[src/rtl/rv_test_ctrl_if.sv]
// Bundle of start/status and per-hart monitor signals between a test harness and rv_test_ctrl.
// master = harness side, slave = controller side.
interface rv_test_ctrl_if #(
  parameter int NUM_HARTS = 1,
  parameter int XLEN      = 32,
  parameter int CNT_W     = 32
);
  logic                      start;
  logic [NUM_HARTS-1:0]      halted;
  logic [NUM_HARTS*XLEN-1:0] a0_val;
  logic                      cpu_rst_n;
  logic                      busy;
  logic                      done;
  logic                      pass;
  logic                      timeout;
  logic [NUM_HARTS-1:0]      fail_mask;
  logic [CNT_W-1:0]          cycle_count;

  modport master (
    output start, halted, a0_val,
    input  cpu_rst_n, busy, done, pass, timeout, fail_mask, cycle_count
  );

  modport slave (
    input  start, halted, a0_val,
    output cpu_rst_n, busy, done, pass, timeout, fail_mask, cycle_count
  );
endinterface

[src/rtl/rv_test_ctrl.sv]
// Test-run sequencer for RISC-V cores: holds cores in reset, runs them under a cycle budget,
// captures each hart's a0 on its first halt and reports pass / timeout / per-hart fail mask.
module rv_test_ctrl #(
  parameter int              NUM_HARTS      = 1,
  parameter int              XLEN           = 32,
  parameter int              RESET_CYCLES   = 2,
  parameter int              TIMEOUT_CYCLES = 100000,
  parameter int              CNT_W          = 32,
  parameter logic [XLEN-1:0] PASS_VALUE     = '0
) (
  input logic           i_clk,
  input logic           i_rst,
  rv_test_ctrl_if.slave bus
);
  // state | meaning
  // IDLE  | cores held in reset, waiting for start
  // RESET | cores held in reset for RESET_CYCLES cycles, run state cleared
  // RUN   | cores released, cycle budget counting, halts/a0 captured
  // CHECK | one cycle: compare captured a0 against PASS_VALUE
  // DONE  | results held, cores back in reset, start launches a new run

  localparam int RW = (RESET_CYCLES > 1) ? $clog2(RESET_CYCLES) : 1;

  typedef enum logic [2:0] {S_IDLE, S_RESET, S_RUN, S_CHECK, S_DONE} state_t;

  state_t               r_state;
  logic [RW-1:0]        r_rst_cnt;
  logic [CNT_W-1:0]     r_cycle;
  logic [NUM_HARTS-1:0] r_seen;
  logic [NUM_HARTS-1:0] r_fail;
  logic [XLEN-1:0]      r_a0_cap [NUM_HARTS];
  logic                 r_cpu_rst_n;
  logic                 r_busy;
  logic                 r_done;
  logic                 r_pass;
  logic                 r_timeout;

  logic [NUM_HARTS-1:0] w_halt_any;
  logic [NUM_HARTS-1:0] w_fail;
  logic                 w_all_halted;
  logic                 w_expired;

  assign w_halt_any   = r_seen | bus.halted;
  assign w_all_halted = &w_halt_any;
  assign w_expired    = (r_cycle == CNT_W'(TIMEOUT_CYCLES - 1));

  always_comb begin
    w_fail = '0;
    for (int i = 0; i < NUM_HARTS; i++) begin
      w_fail[i] = (r_a0_cap[i] != PASS_VALUE);
    end
  end

  always_ff @(posedge i_clk) begin
    if (i_rst) begin
      r_state     <= S_IDLE;
      r_rst_cnt   <= '0;
      r_cycle     <= '0;
      r_seen      <= '0;
      r_fail      <= '0;
      r_cpu_rst_n <= 1'b0;
      r_busy      <= 1'b0;
      r_done      <= 1'b0;
      r_pass      <= 1'b0;
      r_timeout   <= 1'b0;
      for (int i = 0; i < NUM_HARTS; i++) r_a0_cap[i] <= '0;
    end else begin
      case (r_state)
        S_IDLE, S_DONE: begin
          if (bus.start) begin
            r_state     <= S_RESET;
            r_rst_cnt   <= RW'(RESET_CYCLES - 1);
            r_cycle     <= '0;
            r_seen      <= '0;
            r_fail      <= '0;
            r_pass      <= 1'b0;
            r_timeout   <= 1'b0;
            r_busy      <= 1'b1;
            r_done      <= 1'b0;
            r_cpu_rst_n <= 1'b0;
            for (int i = 0; i < NUM_HARTS; i++) r_a0_cap[i] <= '0;
          end
        end
        S_RESET: begin
          if (r_rst_cnt == '0) begin
            r_state     <= S_RUN;
            r_cpu_rst_n <= 1'b1;
          end else begin
            r_rst_cnt <= r_rst_cnt - RW'(1);
          end
        end
        S_RUN: begin
          r_seen <= w_halt_any;
          // only the first halt of each hart is captured
          for (int i = 0; i < NUM_HARTS; i++) begin
            if (bus.halted[i] && !r_seen[i]) r_a0_cap[i] <= bus.a0_val[i*XLEN +: XLEN];
          end
          if (w_all_halted) begin
            r_state <= S_CHECK;
            r_cycle <= r_cycle + CNT_W'(1);
          end else if (w_expired) begin
            // counter stays on the last budgeted cycle when the run times out
            r_state     <= S_DONE;
            r_timeout   <= 1'b1;
            r_fail      <= ~w_halt_any;
            r_busy      <= 1'b0;
            r_done      <= 1'b1;
            r_cpu_rst_n <= 1'b0;
          end else begin
            r_cycle <= r_cycle + CNT_W'(1);
          end
        end
        S_CHECK: begin
          r_state     <= S_DONE;
          r_fail      <= w_fail;
          r_pass      <= (w_fail == '0);
          r_busy      <= 1'b0;
          r_done      <= 1'b1;
          r_cpu_rst_n <= 1'b0;
        end
        default: r_state <= S_IDLE;
      endcase
    end
  end

  assign bus.cpu_rst_n   = r_cpu_rst_n;
  assign bus.busy        = r_busy;
  assign bus.done        = r_done;
  assign bus.pass        = r_pass;
  assign bus.timeout     = r_timeout;
  assign bus.fail_mask   = r_fail;
  assign bus.cycle_count = r_cycle;
endmodule

[src/flat_wrapper.sv]
// flat-port wrapper written by rule: the top's interface ports become plain ports
module rv_test_ctrl_flat 
#(
  parameter int              NUM_HARTS      = 1,
  parameter int              XLEN           = 32,
  parameter int              RESET_CYCLES   = 2,
  parameter int              TIMEOUT_CYCLES = 100000,
  parameter int              CNT_W          = 32,
  parameter logic [XLEN-1:0] PASS_VALUE     = '0
)
  (i_clk, i_rst, bus_start, bus_halted, bus_a0_val, bus_cpu_rst_n, bus_busy, bus_done, bus_pass, bus_timeout, bus_fail_mask, bus_cycle_count);
  rv_test_ctrl_if #(.NUM_HARTS(NUM_HARTS), .XLEN(XLEN), .CNT_W(CNT_W)) bus_i ();
  input logic i_clk;
  input logic i_rst;
  input wire logic [$bits(bus_i.start)-1:0] bus_start;
  input wire logic [$bits(bus_i.halted)-1:0] bus_halted;
  input wire logic [$bits(bus_i.a0_val)-1:0] bus_a0_val;
  output wire logic [$bits(bus_i.cpu_rst_n)-1:0] bus_cpu_rst_n;
  output wire logic [$bits(bus_i.busy)-1:0] bus_busy;
  output wire logic [$bits(bus_i.done)-1:0] bus_done;
  output wire logic [$bits(bus_i.pass)-1:0] bus_pass;
  output wire logic [$bits(bus_i.timeout)-1:0] bus_timeout;
  output wire logic [$bits(bus_i.fail_mask)-1:0] bus_fail_mask;
  output wire logic [$bits(bus_i.cycle_count)-1:0] bus_cycle_count;
  assign bus_i.start = bus_start;
  assign bus_i.halted = bus_halted;
  assign bus_i.a0_val = bus_a0_val;
  assign bus_cpu_rst_n = bus_i.cpu_rst_n;
  assign bus_busy = bus_i.busy;
  assign bus_done = bus_i.done;
  assign bus_pass = bus_i.pass;
  assign bus_timeout = bus_i.timeout;
  assign bus_fail_mask = bus_i.fail_mask;
  assign bus_cycle_count = bus_i.cycle_count;
  rv_test_ctrl #(.NUM_HARTS(NUM_HARTS), .XLEN(XLEN), .RESET_CYCLES(RESET_CYCLES), .TIMEOUT_CYCLES(TIMEOUT_CYCLES), .CNT_W(CNT_W), .PASS_VALUE(PASS_VALUE)) u_core (.i_clk(i_clk), .i_rst(i_rst), .bus(bus_i));
endmodule
[config.mk]
export PLATFORM = ihp-sg13g2
export DESIGN_NAME = rv_test_ctrl_flat
export DESIGN_NICKNAME = d
export VERILOG_FILES = /design/src/rtl/rv_test_ctrl_if.sv /design/src/rtl/rv_test_ctrl.sv /design/src/flat_wrapper.sv
export SDC_FILE = /design/constraint.sdc
export NUM_CORES = 1
export LEC_CHECK = 0
export BUFFER_PORTS_ARGS = -buffer_cell sg13g2_buf_2
export CAP_MARGIN = 20
export CORE_ASPECT_RATIO = 0.9
export CORE_MARGIN = 24
export CORE_UTILIZATION = 60
export DETAILED_ROUTE_END_ITERATION = 10
export PLACE_DENSITY_LB_ADDON = 0.2
export SLEW_MARGIN = 20
export SYNTH_ARGS = -nofsm -noshare
export SYNTH_HDL_FRONTEND = slang
export SYNTH_SLANG_ARGS = --single-unit
[constraint.sdc]
create_clock -name i_clk -period 2.5 [get_ports i_clk]
set_clock_uncertainty 0.15 [all_clocks]
set_input_delay 0.25 -clock i_clk [delete_from_list [all_inputs] [get_ports i_clk]]
set_output_delay 0.25 -clock i_clk [all_outputs]
set_load 0.02 [all_outputs]
==> metrics.txt, run 1 <==
status complete, but fails checks; failing checks max-fanout violations; largest net degree at the start of global routing 17; first-pass GRT wire length 24.8 mm; Synth Instances 439; tap cells 0; Syn Area/Cell 16.1 um2; Final Cycle Share 74.3%; CP max-delay cell nand3_1; Overall Global Routing Usage 9.00%; final wirelength 15.6 mm; #FFs+latches synth 75; later-pin clock latency in the skew report 0.33 ns; power share of the clock group 29.0%; total of max-cap violations 0; initial antenna violation count 0; CTS tree done; # DRC 0; num rows 26; Max Fclk 0.539 GHz; total CTS buffers 17; Final Worst Setup Slack 0.644 ns; DR iter-0 viols 302; total number of vias 3766; grt ovf 0; critical path, cell by cell inv_1 > buf_1 > and2_1 > nand3_1 > buf_2 > buf_1 > buf_1 > o21ai_1; most frequent cells after synthesis 75 x dfrbpq_1, 53 x o21ai_1, 49 x inv_1, 49 x nand3_1, 29 x nand2_1; count of cell types in the netlist 33; n_diodes 0; slew margin rel. 80.5%; DIE AREA 24500 um2; Buf/Inv on CP 5; Crit path top cell by count buf_1; PwrDens 299 nW/um2; worst-path fanout max 7; placed wire-length estimate 11.8 mm; internal power 0.00227 W; HP Class in -> reg; Slew @ Worst Pin 0.490 ns; warnings from Yosys 1; Switching Power 0.000495 W; RSZ-0062 raised after global routing no; Via density 5.79; drt pass-1 iters 4; Critical Path AT 1.89 ns; Worst EP required 2.54 ns; max-fanout violation count 1; Port Buf Inserts 73; Net Sw Frac 17.9%; Max clock buf depth 2; DR WL/cell 24.0 um; Reg power frac 61.4%; top post-synthesis cells by area dfrbpq_1 52%, o21ai_1 6.8%, nand3_1 6.3%, inv_1 3.8%, nand2_1 3.0%; most common cell in the synthesized netlist dfrbpq_1; Clock Sinks 75; H-tree levels 4; Worst setup SP type flip-flop; Final Critical Period 1.86 ns; IO Pins 74; Final Setup Violations 0; Area Growth Syn to Fin 31.0%; crit end category flip-flop; Worst IR Drop VDD 4.05 mV; Initial Utilization 62.9%; synthesized area 7060 um2; core area 11200 um2; most common flop cell mapped by yosys dfrbpq_1; max-slew violations 0; gpl congestion 0.507; root buffer cell buf_4; Combinational Power Share 9.6%; share of layout cells above drive strength 1 15.1%; die height 151 um; Placement Setup Slack 0.705 ns; Final #Nets 683; vias in the first global route 3844; clock transition at the register clock pins on the worst setup and hold paths after CTS 0.03 ns; top-area cell type share of the netlist area 52.1%; cell family with most CP delay buffers and inverters; register area share after synthesis 52.1%; Synth area leader dfrbpq_1; Fin Setup TNS 0 ns; Chip Width 162 um; leakage 188 nW; Fin. Hold Viols 0; post-route ant nets 0; WS Path Type reg -> reg; slowest stage delay, CP 0.28 ns; CTS resizes 0
[worst paths after layout]
path / cells after the start / endpoint / start / slack (ns)
hold reg to reg: 2 / u_core.r_a0_cap[0][20] / u_core.r_a0_cap[0][20] / 0.14
hold / removal: 3 / u_core.r_a0_cap[0][27] / bus_a0_val[27] / 0.02
setup reg to reg: 8 / u_core.r_a0_cap[0][27] / u_core.r_state[0] / 0.64
setup / recovery: 8 / u_core.r_a0_cap[0][27] / u_core.r_state[0] / 0.64
[cell families after synthesis]
logic type | synth area share [%]
simple gates | 25.2
compound gates | 12.4
flops | 52.1
buf+inv | 6.48
mux | 2.31
xor+xnor | 1.44
other cells | 0.103
[layout make-up]
type                    count  area, um2
fillers                   438       1980
repair buffers            136       1420
tie cells                  75        544
clock buffers              17        392
flip-flops and latches     75       3670
clock inverters             5       27.2
multi-input cells         293       2920
inverters                  49        267
[worst reg2reg max path, stage by stage (launching register included)]
cell	delay, ns
dfrbpq_1	0.24
inv_1	0.11
buf_1	0.15
and2_1	0.19
nand3_1	0.28
buf_2	0.18
buf_1	0.12
buf_1	0.14
o21ai_1	0.14
[timing repair]
item	4_1_cts	5_1_grt
endpoints found under the hold margin	38	0
hold buffers	33	0
setup buffers	0	0
[flip-flops by register name, summed over array words and instances (netlist names)]
signal	count
u_core.r_state	3
u_core.bus.cpu_rst_n	1
u_core.bus.pass	1
u_core.bus.done	1
u_core.r_a0_cap	32
u_core.bus.busy	1
u_core.bus.cycle_count	32
u_core.bus.fail_mask	1
u_core.bus.timeout	1
u_core.r_seen	1
u_core.r_rst_cnt	1
[metal layers]
layer / vias to the layer above / wire length, um / GRT usage, %
Metal1: 1931 / - / -
Metal2: 1734 / 8610 / 24.5
Metal3: 101 / 6440 / 13.0
Metal4: 0 / 550 / 0.0191
Metal5: - / 0 / 0
[per-stage QoR]
step	util [%]	hold slack [ns]	power [W]	instances	instance area, um2
4_1_cts	82.3	0.00153	0.00277	650	9240
3_5_place_dp	73.8	0.133	0.00194	595	8290
5_1_grt	82.3	0.00848	0.00286	650	9240
3_3_place_gp	73.8	0.127	0.00193	595	8290
2_1_floorplan	-	0.116	0.00186	513	7600
6_report	82.3	0.0201	0.00276	650	9240
[power by group through the flow]
stage | Combinational (W) | Sequential (W) | Clock, W
after global routing | 0.000292 | 0.00170 | 0.000865
after floorplan | 0.000146 | 0.00171 | 0
after detailed placement | 0.000223 | 0.00171 | 0
final | 0.000264 | 0.00170 | 0.000801
after CTS | 0.000257 | 0.00170 | 0.000814
after global placement | 0.000216 | 0.00171 | 0
[cell usage in the layout (no fill, tap or decap), types with 16 or more instances in the layout]
| cell | synthesis | layout |
|---|---|---|
| dfrbpq_1 | 75 | 75 |
| tiehi | 1 | 75 |
| buf_2 | 3 | 74 |
| inv_1 | 49 | 54 |
| o21ai_1 | 53 | 53 |
| nand3_1 | 49 | 49 |
| dlygate4sd3_1 | 0 | 33 |
| nand2_1 | 29 | 29 |
| buf_1 | 16 | 29 |
| nor2_1 | 23 | 23 |
| a21oi_1 | 20 | 20 |
| nor4_1 | 18 | 18 |
| buf_8 | 2 | 16 |
(Power assumes the default switching activity.)
==> run 2: changes to the inputs <==
CORE_UTILIZATION = 51   (was 60)
clock period = 1.55 ns   (was 2.5 ns; I/O delays follow)
==> run 2 against run 1 <==
Against the previous run: register-to-register slack got worse by 0.74 ns; via count grew 4.0%; total power grew 64%; critical endpoint is now u_core.bus.cycle_count[6]; fmax is 13% higher; global-route usage shrank 1.0 points; final cell count increased by 9.5%; clock power is 62% higher; routed wire length grew 3.6%; sequential power up 60%; the flow finishes with violations (max-fanout violations, negative setup slack); clock-buffer cell count stayed put.
==> metrics.txt, run 2 (synthesis gave the netlist of run 1 again) <==
drt pass-1 iters 4; IO Pins 74; clock transition at the register clock pins on the worst setup and hold paths after CTS 0.03 ns; Initial Utilization 53.8%; CTS tree done; slew margin rel. 89.5%; Final #Nets 745; Max Fclk 0.607 GHz; Area Growth Syn to Fin 40.8%; core area 13100 um2; HP Class reg -> reg; vias in the first global route 3905; failing checks max-fanout violations, negative setup slack; reg2reg end u_core.bus.cycle_count[6]; n_diodes 0; Via density 5.50; # DRC 0; dpl cells 641; DR iter-0 viols 203; num rows 28; grt ovf 0; Reg2Reg Launch Point u_core.bus.cycle_count[2]; Final Worst Setup Slack -0.0973 ns; total of max-cap violations 0; Design Power 0.00453 W; max-slew violations 0; CP Depth 7; Worst EP required 1.61 ns; Buf/Inv on CP 1; H-tree levels 4; final wirelength 16.2 mm; gpl congestion 0.493; Critical Path AT 1.71 ns; total number of vias 3916; CP max-delay cell and4_1; placed wire-length estimate 11.8 mm; die height 160 um; DR WL/cell 22.7 um; worst setup path startpoint u_core.bus.cycle_count[2]; root buffer cell buf_4; Max clock buf depth 2; initial antenna violation count 0; commonest non-fill, non-tap cell in the layout buf_2; max-fanout violation count 1; cell family with most CP delay simple AND/OR/NAND/NOR gates; Final Setup Violations 21; commonest cells after routing, fill and taps aside 83 x buf_2, 75 x tiehi, 74 x dfrbpq_1; Overall Global Routing Usage 7.97%; first-pass GRT wire length 25.3 mm; Fin. Hold Viols 0; Port Buf Inserts 73; total CTS buffers 17; Chip Width 172 um; slowest stage delay, CP 0.27 ns; Worst setup SP type flip-flop; worst-path fanout max 8; r2r setup slk -0.1 ns; DIE AREA 27500 um2; Clock Sinks 75; PwrDens 456 nW/um2; crit end category flip-flop; Placement Setup Slack -0.0379 ns; Slew @ Worst Pin 0.263 ns; Final Critical Period 1.65 ns; WS Path Type reg -> reg; leakage 264 nW; tap cells 0; final cell count without fillers 712; status complete, but fails checks; post-route ant nets 0; Worst IR Drop VDD 6.70 mV; RSZ-0062 raised after global routing yes; R2R cell count 7; CP endpoint u_core.bus.cycle_count[6]; Final Cycle Share 106%; Fill cells 579; later-pin clock latency in the skew report 0.33 ns; share of layout cells above drive strength 1 19.0%; Crit path top cell by count nand4_1; critical path, cell by cell nand4_1 > nor4_1 > and4_1 > o21ai_1 > buf_4 > nand4_1 > mux2_1; largest net degree at the start of global routing 17
run 2: cell count changes in the layout (fill, tap and decap cells not counted), moves of 3 or more:
cell,change
a21oi_1,-5
a21oi_2,+5
and4_1,-3
and4_2,+3
buf_1,+40
buf_2,+9
buf_4,+5
buf_8,+6
nor3_1,-3
nor3_2,+3
run 2: per-stage QoR:
step	hold WS (ns)	util, %	instance area [um2]	TNS (ns)
floorplan	0.115	-	7600	0
global placement	0.127	66.3	8690	-0.0481
detailed placement	0.127	66.4	8700	-0.165
CTS	0.136	74.3	9730	0
global route	0.158	75.8	9940	-3.66
finish	0.139	75.8	9940	-0.899
run 2: repair_timing:
action	in CTS	in global routing
hold buffers	35	0
setup endpoints to repair	11	55
setup buffers	5	9
hold endpoints to repair	41	0
gates cloned	0	0
resized for setup	2	30
pin swaps	6	25
run 2: layout make-up:
class,instances,area [um2],share of cell area [%]
flip-flops and latches,75,3680,37.0
repair buffers,198,2040,20.5
inverters,49,267,2.68
clock inverters,5,27.2,0.274
clock buffers,17,392,3.94
tie cells,75,544,5.48
multi-input cells,293,3000,30.1
run 2: worst register-to-register path, delay by kind of cell, from the launching register on:
kind | cells | stage delay [ns]
buffers and inverters | 1 | 0.13
flip-flops | 1 | 0.20
AND/OR/NAND/NOR | 4 | 0.75
multiplexers | 1 | 0.16
AO/OA/AOI/OAI | 1 | 0.14
run 2: report_power, final:
part | internal [W] | total, W | switching (W)
Combinational | 0.000221 | 0.000513 | 0.000291
Clock | 0.000787 | 0.00130 | 0.000509
Sequential | 0.00270 | 0.00272 | 0.0000214
run 2: worst min-delay path by stage:
stage                               start                     end  slack, ns  cells after the start
global route        u_core.r_a0_cap[0][8]   u_core.r_a0_cap[0][8]       0.16                      2
global placement     u_core.bus.fail_mask    u_core.bus.fail_mask       0.13                      2
CTS                       u_core.bus.busy         u_core.bus.busy       0.14                      2
detailed placement        u_core.bus.busy         u_core.bus.busy       0.13                      2
floorplan                  bus_a0_val[11]  u_core.r_a0_cap[0][11]       0.12                      2
finish              u_core.r_a0_cap[0][8]   u_core.r_a0_cap[0][8]       0.14                      2
run 2: layer usage:
layer   routed length [um]  global-route usage (%)
Metal5                   0                       0
Metal4                 558                   0.143
Metal3                7010                    12.7
Metal2                8600                    19.7
